## config.mk

```make
export PLATFORM = asap7
export DESIGN_NAME = load_store_unit
export DESIGN_NICKNAME = d
export VERILOG_FILES = /design/src/rtl/load_store_unit.sv
export SDC_FILE = /design/constraint.sdc
export NUM_CORES = 1
export LEC_CHECK = 0
export ABC_AREA = 1
export BUFFER_PORTS_ARGS = -buffer_cell BUFx3_ASAP7_75t_R
export CAP_MARGIN = 20
export CORE_ASPECT_RATIO = 0.9
export CORE_MARGIN = 1.2
export CORE_UTILIZATION = 55
export CORNER = BC
export DETAILED_ROUTE_END_ITERATION = 6
export GPL_TIMING_DRIVEN = 0
export PLACE_DENSITY = 0.81
export SYNTH_ARGS = -nofsm -noshare
export SYNTH_HDL_FRONTEND = slang
export SYNTH_SLANG_ARGS = --single-unit
```

## constraint.sdc

```tcl
# times in ps, capacitances in fF
create_clock -name clock -period 880 [get_ports clock]
set_clock_uncertainty 20 [all_clocks]
set_input_delay 44 -clock clock [delete_from_list [all_inputs] [get_ports clock]]
set_output_delay 44 -clock clock [all_outputs]
set_load 2 [all_outputs]
```

## src/rtl/load_store_unit.sv

```systemverilog
// Load/store unit between the execute stage and the RAM: one request at a time,
// misaligned halfword/word accesses become byte beats, loads are extended on return.
module load_store_unit #(
    parameter int unsigned ADDRESS_LIMIT    = 16384,
    parameter bit          SPLIT_MISALIGNED = 1'b1
) (
    input  logic        clock,
    input  logic        reset,
    input  logic        req_valid,
    output logic        req_ready,
    input  logic        req_write,
    input  logic [1:0]  req_size,
    input  logic        req_unsigned,
    input  logic [31:0] req_address,
    input  logic [31:0] req_write_data,
    output logic        resp_valid,
    input  logic        resp_ready,
    output logic [31:0] resp_data,
    output logic        resp_error,
    output logic [3:0]  ram_control,
    output logic [31:0] ram_address,
    output logic [31:0] ram_write_data,
    input  logic [31:0] ram_read_data
);

    typedef enum logic [1:0] {
        IDLE    = 2'd0,
        ACCESS  = 2'd1,
        RESPOND = 2'd2
    } state_t;

    state_t state, next_state;

    logic        lat_write;
    logic        lat_unsigned;
    logic        lat_split;
    logic        lat_error;
    logic [1:0]  lat_size;
    logic [1:0]  beat;
    logic [1:0]  last_beat;
    logic [31:0] lat_address;
    logic [31:0] lat_write_data;
    logic [31:0] raw_data;
    logic [31:0] ext_data;

    logic [32:0] req_bytes;
    logic [32:0] req_end;
    logic        req_misaligned;
    logic        req_error;
    logic        accept;

    // The end address is formed in 33 bits so a request near 2^32 cannot wrap into range.
    always_comb begin
        req_bytes = 33'd1;
        case (req_size)
            2'b01:   req_bytes = 33'd2;
            2'b10:   req_bytes = 33'd4;
            default: req_bytes = 33'd1;
        endcase
        req_end        = {1'b0, req_address} + req_bytes - 33'd1;
        req_misaligned = ((req_size == 2'b01) && req_address[0]) ||
                         ((req_size == 2'b10) && (req_address[1:0] != 2'b00));
        req_error      = (req_size == 2'b11) ||
                         (req_end >= 33'(ADDRESS_LIMIT)) ||
                         (req_misaligned && !SPLIT_MISALIGNED);
    end

    always_ff @(posedge clock) begin
        if (!reset) begin
            state <= IDLE;
        end else begin
            state <= next_state;
        end
    end

    always_comb begin
        next_state     = state;
        req_ready      = 1'b0;
        resp_valid     = 1'b0;
        accept         = 1'b0;
        ram_control    = 4'b0000;
        ram_address    = 32'h0;
        ram_write_data = 32'h0;
        case (state)
            IDLE: begin
                req_ready = 1'b1;
                if (req_valid) begin
                    accept     = 1'b1;
                    next_state = req_error ? RESPOND : ACCESS;
                end
            end
            ACCESS: begin
                if (lat_split) begin
                    ram_control    = {1'b1, 1'b0, 1'b1, lat_write};
                    ram_address    = lat_address + {30'h0, beat};
                    ram_write_data = {24'h0, lat_write_data[{beat, 3'b000} +: 8]};
                end else begin
                    ram_control    = {(lat_size != 2'b10), (lat_size == 2'b01),
                                      (lat_size == 2'b00), lat_write};
                    ram_address    = lat_address;
                    ram_write_data = lat_write_data;
                end
                if (beat == last_beat) begin
                    next_state = RESPOND;
                end
            end
            RESPOND: begin
                resp_valid = 1'b1;
                if (resp_ready) begin
                    next_state = IDLE;
                end
            end
            default: next_state = IDLE;
        endcase
        // A beat in flight when reset arrives must not commit at that edge.
        if (!reset) begin
            ram_control = 4'b0000;
        end
    end

    always_ff @(posedge clock) begin
        if (!reset) begin
            lat_write      <= 1'b0;
            lat_unsigned   <= 1'b0;
            lat_split      <= 1'b0;
            lat_error      <= 1'b0;
            lat_size       <= 2'b00;
            lat_address    <= 32'h0;
            lat_write_data <= 32'h0;
            beat           <= 2'd0;
            last_beat      <= 2'd0;
            raw_data       <= 32'h0;
        end else if (accept) begin
            lat_write      <= req_write;
            lat_unsigned   <= req_unsigned;
            lat_split      <= req_misaligned;
            lat_error      <= req_error;
            lat_size       <= req_size;
            lat_address    <= req_address;
            lat_write_data <= req_write_data;
            beat           <= 2'd0;
            last_beat      <= !req_misaligned ? 2'd0 : ((req_size == 2'b01) ? 2'd1 : 2'd3);
            raw_data       <= 32'h0;
        end else if (state == ACCESS) begin
            if (lat_split) begin
                raw_data[{beat, 3'b000} +: 8] <= ram_read_data[7:0];
            end else begin
                raw_data <= ram_read_data;
            end
            beat <= beat + 2'd1;
        end
    end

    always_comb begin
        case (lat_size)
            2'b00:   ext_data = {{24{!lat_unsigned && raw_data[7]}}, raw_data[7:0]};
            2'b01:   ext_data = {{16{!lat_unsigned && raw_data[15]}}, raw_data[15:0]};
            default: ext_data = raw_data;
        endcase
        resp_data  = 32'h0;
        resp_error = 1'b0;
        if (state == RESPOND) begin
            resp_error = lat_error;
            if (!lat_error && !lat_write) begin
                resp_data = ext_data;
            end
        end
    end

endmodule

```

After elaboration in Yosys (flattened, before gate mapping)

Cells that the tools add are included.

Add/sub/neg operators: 5
Muxes and demuxes: 25
Equal/unequal tests: 11
Shifts and indexed selects: 3
Magnitude comparators: 1
Reductions and logical operators: 15
Bitwise operators: 1

Operator list:

| kind                                                  | count |
|---|---|
| 2-to-1 mux 32 bit                                     | 7 |
| one-hot mux 32 bit (2 select lines)                   | 1 |
| adder 32 x 33 -> 33 bit                               | 1 |
| >= comparator 33 x 15 -> 1 bit, second input constant | 1 |
| subtractor 33 x 1 -> 33 bit, second input constant    | 1 |
| adder 32 x 2 -> 32 bit                                | 1 |
| bitwise mux 32 bit                                    | 1 |
| variable shift 8 x 7 -> 32 bit, first input constant  | 1 |
| variable part select 32 x 6 -> 8 bit                  | 1 |
| variable part select 8 x 7 -> 32 bit                  | 1 |
| 2-to-1 mux 2 bit                                      | 6 |
| 2-to-1 mux 4 bit                                      | 3 |
| inequality test 2 bit, second input constant          | 4 |
| negation 5 -> 7 bit                                   | 1 |
| equality test 2 x 1 -> 1 bit, second input constant   | 3 |
| equality test 2 bit, second input constant            | 3 |
| one-hot mux 2 bit (3 select lines)                    | 1 |
| one-hot mux 3 bit (2 select lines)                    | 1 |
| logical AND 1 bit                                     | 5 |
| 2-to-1 mux 1 bit                                      | 5 |
| logical NOT 2 bit                                     | 2 |
| logical NOT 1 bit                                     | 3 |
| AND reduction 3 bit                                   | 1 |
| adder 2 x 1 -> 2 bit, second input constant           | 1 |
| other kinds (5)                                       | 6 |

Word-level logic and storage cells: 72
Output and inout bits: 103
Register bits after elaboration: 108

Longest topological paths before layout

Gate-level depths: netlist of the first run.

Depth after elaboration: 9
Gate-level depth with buffers: 20

Least setup slack after synthesis of the first run

No wires, ideal clock.

Path type: flip-flop to output port
Start point: reg beat[0]
End point: out ram_address[19]
Path buffers: 2
Required time: 816.0 ps
Data arrival time: 345.8 ps
Setup slack: 470.2 ps
Cell stages (with the launch flop): 15
Cell sequence: DFFHQNx1 -> BUFx2 -> INVx1 -> BUFx2 -> NAND2x1 -> FAx1 -> AND2x2 -> AND3x1 -> AND3x1 -> AND3x1 -> AND2x2 -> AND4x1 -> INVx1 -> OR5x1 -> AND3x1

Cells in the longest elaborated chain, start to end: 3

Ends and longest elaborated chain:

| what                   | line | text |
|---|---|---|
| from (decl)            | 39   | `logic [1:0] beat;` |
| from (signal assigned) | 150  | `beat <= beat + 2'd1;` |
| adder 32 x 2 -> 32 bit | 95   | `ram_address = lat_address + {30'h0, beat};` |
| 2-to-1 mux 32 bit      | 93   | `if (lat_split) begin` |
| 2-to-1 mux 32 bit      | 84   | `case (state)` |
| to (decl)              | 21   | `output logic [31:0] ram_address,` |

Every way passes these cells.

Final worst setup path of the first run

Same ends and word-level chain as after synthesis.

==> results of run 1 <==
cell usage after synthesis, drive strengths merged:
cell type	count
OA21	187
AND3	62
AOI21	55
AO21	54
OR2	3
OR5	2
FA	1
XNOR2	13
OR4	2
AND4	13
DFFHQN	107
AO221	9
AND5	4
AND2	64
OR3	1
BUF	81
AOI221	1
AO22	8
AO32	23
INV	172
NOR3	2
OAI21	35
NOR2	117
OA211	27
NAND2	81
NAND3	9
XOR2	29
report_power, final:
| group | switching, W | internal (W) | total [W] |
|---|---|---|---|
| Clock | 0.0000629 | 0.0000685 | 0.000131 |
| Combinational | 0.0000802 | 0.0000734 | 0.000154 |
| Sequential | 0.00000596 | 0.000194 | 0.000200 |
| Total | 0.000149 | 0.000336 | 0.000485 |
what timing repair did:
item,4_1_cts,5_1_grt
endpoints found under the setup margin,0,0
setup buffers,0,0
hold buffers,123,2
hold endpoints to repair,87,2
cells in the final DEF, fill, tap and decap left out, drive strengths merged, types with 4 or more instances in the layout:
cell,n
AND2,64
AND3,62
AND4,13
AND5,4
AO21,54
AO22,8
AO221,9
AO32,23
AOI21,55
BUF,400
DFFHQN,107
INV,173
NAND2,81
NAND3,9
NOR2,117
OA21,187
OA211,27
OAI21,35
XNOR2,13
XOR2,29
cell families after synthesis:
logic type / after synthesis / synth area share
xor gates and xnor gates: 42 / 0.0532
adders and majority gates: 1 / 0.00160
and+or+nand+nor: 360 / 0.260
DFF: 107 / 0.244
AOI/OAI and AO/OA: 399 / 0.334
buffers and inverters: 253 / 0.107
per-stage QoR:
| stage | hold slack [ps] | utilization | cells |
|---|---|---|---|
| after floorplan | 27.6 | - | 1162 |
| after global placement | 29.6 | 0.652 | 1445 |
| after detailed placement | 29.5 | 0.652 | 1445 |
| after CTS | 0.345 | 0.703 | 1584 |
| after global routing | 0.398 | 0.704 | 1586 |
| final | 1.56 | 0.704 | 1586 |
final cells by class:
class	count	area, sq um
Multi-Input combinational cell	802	82.9
Clock buffer	15	2.29
Tap cell	104	3.03
Inverter	172	7.64
Sequential cell	107	31.2
Buffer	81	6.01
Fill cell	1224	66.5
Timing Repair Buffer	304	24.8
Clock inverter	1	0.0729
metal layers:
| layer | routed length, um | global-route usage | vias to the layer above |
|---|---|---|---|
| M1 | - | - | 4479 |
| M2 | 1270 | 0.321 | 5989 |
| M3 | 1520 | 0.244 | 974 |
| M4 | 524 | 0.0446 | 131 |
| M5 | 110 | 0.0280 | 0 |
| M6 | 0 | 0 | 0 |
| M7 | 0 | 0 | - |
worst max path at each step:
stage	start	slack (ps)	end	cells after the start
after detailed placement	beat[0]	428	ram_address[19]	15
after global placement	beat[0]	431	ram_address[19]	15
after CTS	beat[0]	371	ram_address[19]	15
after floorplan	beat[0]	470	ram_address[19]	14
final	beat[0]	365	ram_address[19]	15
after global routing	beat[0]	352	ram_address[19]	15
worst min-delay path, cell delays in order:
cell and delay (ps):
BUFx2 11, BUFx3 12, OA211x2 21
registers in the layout (all words and copies together) (netlist names):
register / cells
lat_write: 1
lat_unsigned: 1
beat: 2
lat_error: 1
raw_data: 32
last_beat: 2
lat_address: 32
lat_size: 2
state: 2
lat_write_data: 32
==> metrics.yaml, run 1 <==
num_io_pins: 207
critPathBufInv: 5
grt-ovfl-total: 0
power_w: 0.000485
synth_area_per_cell_sq_um: 0.110
syn_nets: 1267
fin_area_sq_um: 158
synthesis.area_sq_um: 128
pre_cts_ws_ps: 428
ys_seq_area_frac: 0.244
antenna_left: 0
drt_iter0_markers: 211
rows: 52
place.port_buffers: 179
reg2reg_slack_ps: 606
required_ps: 816
whs_path_depth: 3
critPathMaxFanout: 10
synth_top_cell_by_area: "DFFHQNx1"
grt_usage: 0.131
syn2layout_area_growth_pct: 23.6
tightest_slew_ps: 79.5
worstPathCellList: "BUFx2 -> INVx1 -> BUFx2 -> NAND2x1 -> FAx1 -> AND2x2 -> AND3x1 -> AND3x1 -> AND3x1 -> AND2x2 -> AND4x1 -> INVx1 -> OR5x1 -> AND3x1 -> BUFx3"
place.gp.congestion: 0.579
setup_ws_ps: 365
crit_type: "reg2out"
drt_pass1_iterations: 4
dieArea_sq_um: 311
clkLatencyLatePin_ps: 52
htree_num_levels: 3
min_to: "raw_data[3]"
leakage_nw: 104
cts_buffer_depth: 2
irDropWorstVdd_mv: 1.59
cts.clk_slew.worst_paths_ps: 24
die_w_um: 18.5
final_hold_viol_count: 0
yosysTopAreaCellShare: 0.244
cts_made_buffers: 9
final_nets: 1582
drive_gt1_frac: 0.493
synth_area_leaders: "DFFHQNx1 (24%), OA21x2 (15%), NOR2x1 (8.0%), INVx1 (5.7%), NAND2x1 (5.2%)"
max_stage_delay_ps: 37
core_area_sq_um: 224
reg2reg_from: "state[1]"
routed_wl_mm: 3.43
drc: 0
root_buffer: "BUFx4"
status: "complete, no violations"
hp-start: "ram_read_data[3]"
cp_slowest_cell: "DFFHQNx1"
reg2reg_to: "raw_data[6]"
grt_pass1_wl_mm: 5.27
synthCells: 1162
crit_path_start_kind: "flip-flop"
setup_viol: 0
cp-end-kind: "output port"
grt_pass1_vias: 10300
post-route-period-util: 0.585
drv_slew: 0
worstPathArrival_ps: 451
cts_tree: "built"
rsz0062_at_grt: "no"
crit_path_frequent_cell: "AND3x1"
pwr_density_cell_nw_per_um2: 3070
post_drt_wl_per_cell_um: 2.16
maxCapViolCount: 0
max_freq_mhz: 1940
fin_crit_ps: 515
yosys_register_bits: 107
grt_start_max_net_pins: 17
diodes: 0
cts_resized: 0
synth_warnings: 1
fin_setup_tns_ps: 0
placement.cell_area_sq_um: 146
max_slew_margin: 0.752
clock-sinks: 107
dp_hpwl_mm: 2.73
vias_per_cell: 7.30
cp_top_family: "simple AND/OR/NAND/NOR gates"
ys_types: 37
rr_worst_depth: 8
die_h_um: 16.9
hold_class: "in2reg"
initial_core_util: 0.569
num_vias: 11600
No activity file was read; power rests on OpenSTA's default activity.
==> inputs of run 2 (changes only) <==
--- a/config.mk
+++ b/config.mk
@@ -10,11 +10,11 @@
 export CAP_MARGIN = 20
 export CORE_ASPECT_RATIO = 0.9
 export CORE_MARGIN = 1.2
-export CORE_UTILIZATION = 55
+export CORE_UTILIZATION = 51
 export CORNER = BC
 export DETAILED_ROUTE_END_ITERATION = 6
 export GPL_TIMING_DRIVEN = 0
-export PLACE_DENSITY = 0.81
+export PLACE_DENSITY = 0.79
 export SYNTH_ARGS = -nofsm -noshare
 export SYNTH_HDL_FRONTEND = slang
 export SYNTH_SLANG_ARGS = --single-unit
==> constraint.sdc (replaced) <==
# times in ps, capacitances in fF
create_clock -name clock -period 445 [get_ports clock]
set_clock_uncertainty 20 [all_clocks]
set_input_delay 22.25 -clock clock [delete_from_list [all_inputs] [get_ports clock]]
set_output_delay 22.25 -clock clock [all_outputs]
set_load 2 [all_outputs]
==> metrics.yaml, run 2 (synthesis results as in run 1) <==
status: "complete, no violations"
syn2layout_area_growth_pct: 35.5
seq_area_sq_um: 31.2  # unchanged
max_slew_margin: 0.739  # -0.0125
required_ps: 403  # -413 ps
dieArea_sq_um: 332  # +6.8%
initial_core_util: 0.517  # -0.0520
intPower_w: 0.000666  # +98%
timing.hold.ws_ps: 1.10  # -0.459 ps
reg2reg_slack_ps: 157  # -449 ps
max_stage_delay_ps: 37  # about the same
power.switching_w: 0.000320  # +110%
worstPathArrival_ps: 391  # -60 ps
tightest_slew_ps: 83.5  # +3.99 ps
place.gp.congestion: 0.592  # +2.2%
crit_path_frequent_cell: "AND3x1"
cts_made_buffers: 9  # unchanged
grt_pass1_wl_mm: 5.72  # +8.5%
leakage_nw: 113  # +9.0%
swShare: 0.325  # +0.0176
routed_wl_mm: 3.75  # +9.5%
die_w_um: 19.1  # +3.3%
route.m3.wl_mm: 1.78  # +17%
final_common_cell: "BUFx2"
grt_start_max_net_pins: 19  # +2
cts.clk_slew.worst_paths_ps: 24  # about the same
die_h_um: 17.4  # +3.3%
diodes: 0  # unchanged
num_vias: 12600  # +9.1%
core_area_sq_um: 247  # +10%
num_io_pins: 207  # unchanged
drv_slew: 0  # unchanged
root_buffer: "BUFx4"
max_freq_mhz: 2310
worstPathCellList: "BUFx2 -> INVx4 -> NAND2x1 -> FAx1 -> AND2x2 -> AND3x1 -> AND3x1 -> AND3x1 -> AND2x2 -> AND4x2 -> INVx1 -> OR5x1 -> AND3x1 -> BUFx3"
vias_per_cell: 7.03  # -3.7%
fillers: 1283  # +4.8%
antenna_left: 0  # unchanged
grt-ovfl-total: 0  # unchanged
dp_hpwl_mm: 2.74  # +0.44%
critPathBufInv: 4  # -1
post_drt_wl_per_cell_um: 2.09  # -3.3%
final_nets: 1787  # +13%
drt_pass1_iterations: 4  # unchanged
htree_num_levels: 3  # unchanged
drt_iter0_markers: 248  # +18%
place.port_buffers: 179  # unchanged
maxCapViolCount: 0  # unchanged
rows: 55  # +5.8%
wl_m4_um: 517  # -1.3%
cts_buffer_depth: 2  # unchanged
crit_type: "reg2out"
rsz0062_at_grt: "no"
pwr_density_cell_nw_per_um2: 5700  # +86%
fin_setup_tns_ps: 0  # unchanged
clock-sinks: 107  # unchanged
clockPowerShare: 0.244  # -0.027
grt_usage: 0.133  # +0.00192
drive_gt1_frac: 0.556  # +0.0628
fin_crit_ps: 433
setup_viol: 0  # unchanged
critPathMaxFanout: 7  # -3
cts_tree: "built"
top_regs: "lat_address: 32 flops, lat_write_data: 32 flops, raw_data: 32 flops"
grt_pass1_vias: 11400  # +11%
mostFrequentLayoutCells: "BUFx2 (405), OA21x2 (187), BUFx3 (184)"
crit_path_start_kind: "flip-flop"
cp-end-kind: "output port"
irDropWorstVdd_mv: 4.70  # +190%
drc: 0  # unchanged
multiInputGateArea_sq_um: 82.9  # about the same
wirelength_m2_mm: 1.31  # +3.3%
hold_class: "in2reg"
post-route-period-util: 0.973
final_hold_viol_count: 0  # unchanged
cp_top_family: "simple AND/OR/NAND/NOR gates"
power_frac_comb: 0.355  # +0.038
clkLatencyLatePin_ps: 52  # about the same
cp_slowest_cell: "DFFHQNx1"
seqPwrFrac: 0.401  # -0.011
[run 2: timing repair]
item	in CTS	in global routing
pin swaps	1	0
endpoints found under the hold margin	104	34
setup buffers	1	2
setup endpoints to repair	4	2
hold buffers	294	34
resized for setup	3	1
[run 2: layer usage]
layer	track usage	vias to the layer above	part of all wire
M6	0	0	0.00027
M2	0.316	6505	0.35
M5	0.0289	2	0.037
M7	0	-	0
M3	0.268	1067	0.48
M1	-	4889	-
M4	0.0300	167	0.14
[run 2: area by class of cell]
class | instances | share of cell area
flip-flops and latches | 107 | 0.180
inverters | 172 | 0.0444
repair buffers | 510 | 0.230
well taps | 110 | 0.0185
clock buffers | 11 | 0.00918
plain buffers | 80 | 0.0343
clock inverters | 5 | 0.00404
multi-input cells | 802 | 0.479
[run 2: path summary, 6_finish.rpt]
check / start / to / cells past startpoint
worst min register to register: last_beat[1] / last_beat[1] / 2
worst min-delay path: req_address[2] / lat_address[2] / 5
worst max register to register: state[1] / raw_data[6] / 9
worst max-delay path: beat[0] / ram_address[19] / 14
[run 2: power groups by stage]
stage,sequential (W),combinational (W),clock (W)
after floorplan,0.000409,0.000229,0
final,0.000396,0.000350,0.000240
after detailed placement,0.000410,0.000276,0
after global placement,0.000410,0.000274,0
after global routing,0.000397,0.000364,0.000246
after CTS,0.000396,0.000339,0.000238
[run 2: per-stage QoR]
step	total power (W)	utilization	area, sq um	worst slack (ps)	instances
after global routing	0.00101	0.701	173	2.54	1797
after detailed placement	0.000686	0.594	147	16.0	1451
after floorplan	0.000638	-	128	56.9	1162
final	0.000986	0.701	173	12.1	1797
after global placement	0.000684	0.594	147	18.8	1451
after CTS	0.000972	0.690	170	1.48	1761
[run 2: worst register-to-register path: stages (launching register included)]
cell,delay [ps]
DFFHQNx1,52
INVx1,16
NOR2x1,20
INVx1,30
NOR2x1,35
INVx1,36
BUFx2,32
NAND2x1,8
OA211x2,26
BUFx2,14
==> inputs of run 3 (changes only) <==
--- a/config.mk
+++ b/config.mk
@@ -10,11 +10,11 @@
 export CAP_MARGIN = 20
 export CORE_ASPECT_RATIO = 0.9
 export CORE_MARGIN = 1.2
-export CORE_UTILIZATION = 51
+export CORE_UTILIZATION = 55
 export CORNER = BC
 export DETAILED_ROUTE_END_ITERATION = 6
 export GPL_TIMING_DRIVEN = 0
-export PLACE_DENSITY = 0.79
+export PLACE_DENSITY = 0.81
 export SYNTH_ARGS = -nofsm -noshare
 export SYNTH_HDL_FRONTEND = slang
 export SYNTH_SLANG_ARGS = --single-unit
==> constraint.sdc (replaced) <==
# times in ps, capacitances in fF
create_clock -name clock -period 400 [get_ports clock]
set_clock_uncertainty 20 [all_clocks]
set_input_delay 20 -clock clock [delete_from_list [all_inputs] [get_ports clock]]
set_output_delay 20 -clock clock [all_outputs]
set_load 2 [all_outputs]
==> metrics.yaml, run 3 (synthesis results as in run 1) <==
drv_slew: 0  # unchanged
seqPwrFrac: 0.391  # -0.010
drc: 0  # unchanged
pwr_density_cell_nw_per_um2: 6470  # +14%
cts.clk_slew.worst_paths_ps: 24  # about the same
finish.utilization: 0.775  # +0.0747
max_slew_margin: 0.751  # +0.0116
hp-start: "req_address[29]"
crit_path_frequent_cell: "AND3x4"
clockPowerShare: 0.258  # +0.014
worstPathCellList: "BUFx6f -> INVx4 -> NAND2x1 -> FAx1 -> AND2x2 -> AND3x4 -> AND3x4 -> AND3x4 -> AND2x4 -> AND4x2 -> INVx2 -> OR5x1 -> AND3x1 -> BUFx3"
post_drt_wl_per_cell_um: 2.17  # +3.8%
drt_pass1_iterations: 4  # unchanged
num_io_pins: 207  # unchanged
htree_num_levels: 3  # unchanged
fin_area_sq_um: 174  # +0.56%
tightest_slew_ps: 79.8  # -3.72 ps
power.switching_w: 0.000349  # +8.8%
num_vias: 12900  # +2.3%
final_common_cell: "BUFx2"
cp_slowest_cell: "DFFHQNx1"
grt_start_max_net_pins: 17  # -2
setup_viol: 0  # unchanged
fillers: 1045  # -19%
grt-ovfl-total: 0  # unchanged
dieArea_sq_um: 311  # -6.3%
critPathMaxFanout: 4  # -3
die_h_um: 16.9  # -3.2%
place.gp.congestion: 0.579  # -2.2%
mostFrequentLayoutCells: "BUFx2 (410), BUFx3 (187), OA21x2 (187)"
intPower_w: 0.000778  # +17%
crit_path_start_kind: "flip-flop"
antenna_left: 0  # unchanged
leakage_nw: 115  # +1.3%
clock-sinks: 107  # unchanged
irDropWorstVdd_mv: 3.53  # -25%
top_regs: "lat_address: 32 flops, lat_write_data: 32 flops, raw_data: 32 flops"
max_stage_delay_ps: 41  # +4 ps
grt_pass1_vias: 11500  # +0.82%
final_nets: 1794  # +0.39%
grt_usage: 0.142  # +0.00954
dp_hpwl_mm: 2.73  # -0.44%
worstPathArrival_ps: 352  # -39 ps
status: "complete, no violations"
cts_buffer_depth: 2  # unchanged
placedCellCount: 1445  # -0.41%
rsz0062_at_grt: "no"
swShare: 0.309  # -0.0154
clkLatencyLatePin_ps: 52  # about the same
placement.cell_area_sq_um: 146  # -0.12%
startpoint: "beat[0]"
routed_wl_mm: 3.90  # +3.8%
die_w_um: 18.5  # -3.2%
diodes: 0  # unchanged
fin_crit_ps: 392
crit_type: "reg2out"
final_cells: 1798  # +0.056%
max_freq_mhz: 2550
initial_core_util: 0.569  # +0.0520
place.port_buffers: 179  # unchanged
grt_pass1_wl_mm: 5.73  # +0.33%
hold_class: "in2reg"
cts_tree: "built"
core_area_sq_um: 224  # -9.1%
final_hold_viol_count: 0  # unchanged
rows: 52  # -5.5%
vias_per_cell: 7.19  # +2.2%
drt_iter0_markers: 259  # +4.4%
pre_cts_ws_ps: -27.9  # -43.9 ps
setup_ws_ps: 8.43  # -3.63 ps
required_ps: 360  # -43 ps
maxCapViolCount: 0  # unchanged
timing.hold.ws_ps: 3.08  # +1.98 ps
root_buffer: "BUFx4"
syn2layout_area_growth_pct: 36.2
reg2reg_from: "state[1]"
drive_gt1_frac: 0.561  # +0.00479
cp-end-kind: "output port"
post-route-period-util: 0.979
power_frac_comb: 0.350  # -0.005
cts_made_buffers: 9  # unchanged
## run 3: worst max-delay path: cells and delay by family, from the launching register on
family        cells  cell delay, ps
flops             1              41
buf+inv           4              44
fa+ha+maj         1              23
simple gates      9             188
## run 3: final cells by class
cell class | instances | area, sq um | area share
sequential | 107 | 31.2 | 0.179
tap | 104 | 3.03 | 0.0174
buffer | 80 | 6.01 | 0.0345
inverter | 172 | 7.71 | 0.0443
multi-input combinational | 802 | 83.3 | 0.479
timing repair buffer | 517 | 40.4 | 0.232
clock inverter | 1 | 0.0729 | 0.000419
clock buffer | 15 | 2.29 | 0.0132
## run 3: timing repair
| item | CTS | global route |
|---|---|---|
| setup endpoints to repair | 8 | 2 |
| hold buffers | 294 | 38 |
| pin swaps | 2 | 2 |
| gates resized for setup | 11 | 3 |
| hold endpoints to repair | 104 | 38 |
| setup buffers | 3 | 3 |
## run 3: per-layer routing
layer,vias to the layer above,global-route usage,share of wire,wire length (um)
M7,-,0,0,0
M6,0,0,0.0015,6
M5,5,0.0342,0.039,153
M4,158,0.0492,0.15,576
M3,1193,0.280,0.47,1850
M2,6659,0.328,0.34,1320
M1,4904,-,-,-
## run 3: stage by stage
stage                     setup TNS [ps]  total power [W]
after global placement             -45.8         0.000761
after CTS                              0          0.00110
after floorplan                        0         0.000709
after detailed placement           -54.7         0.000764
final                                  0          0.00113
after global routing                   0          0.00115
## run 3: power groups by stage
stage / clock network [W] / logic [W] / registers [W]
finish: 0.000291 / 0.000395 / 0.000441
global route: 0.000298 / 0.000408 / 0.000442
CTS: 0.000287 / 0.000378 / 0.000440
detailed placement: 0 / 0.000308 / 0.000456
global placement: 0 / 0.000305 / 0.000456
floorplan: 0 / 0.000255 / 0.000455
## run 3: final timing paths
kind / endpoint / slack, ps / cells after the start
max reg2reg: raw_data[5] / 113 / 9
min reg2reg: last_beat[1] / 31 / 2
min: lat_address[29] / 3 / 5
max: ram_address[19] / 8 / 14
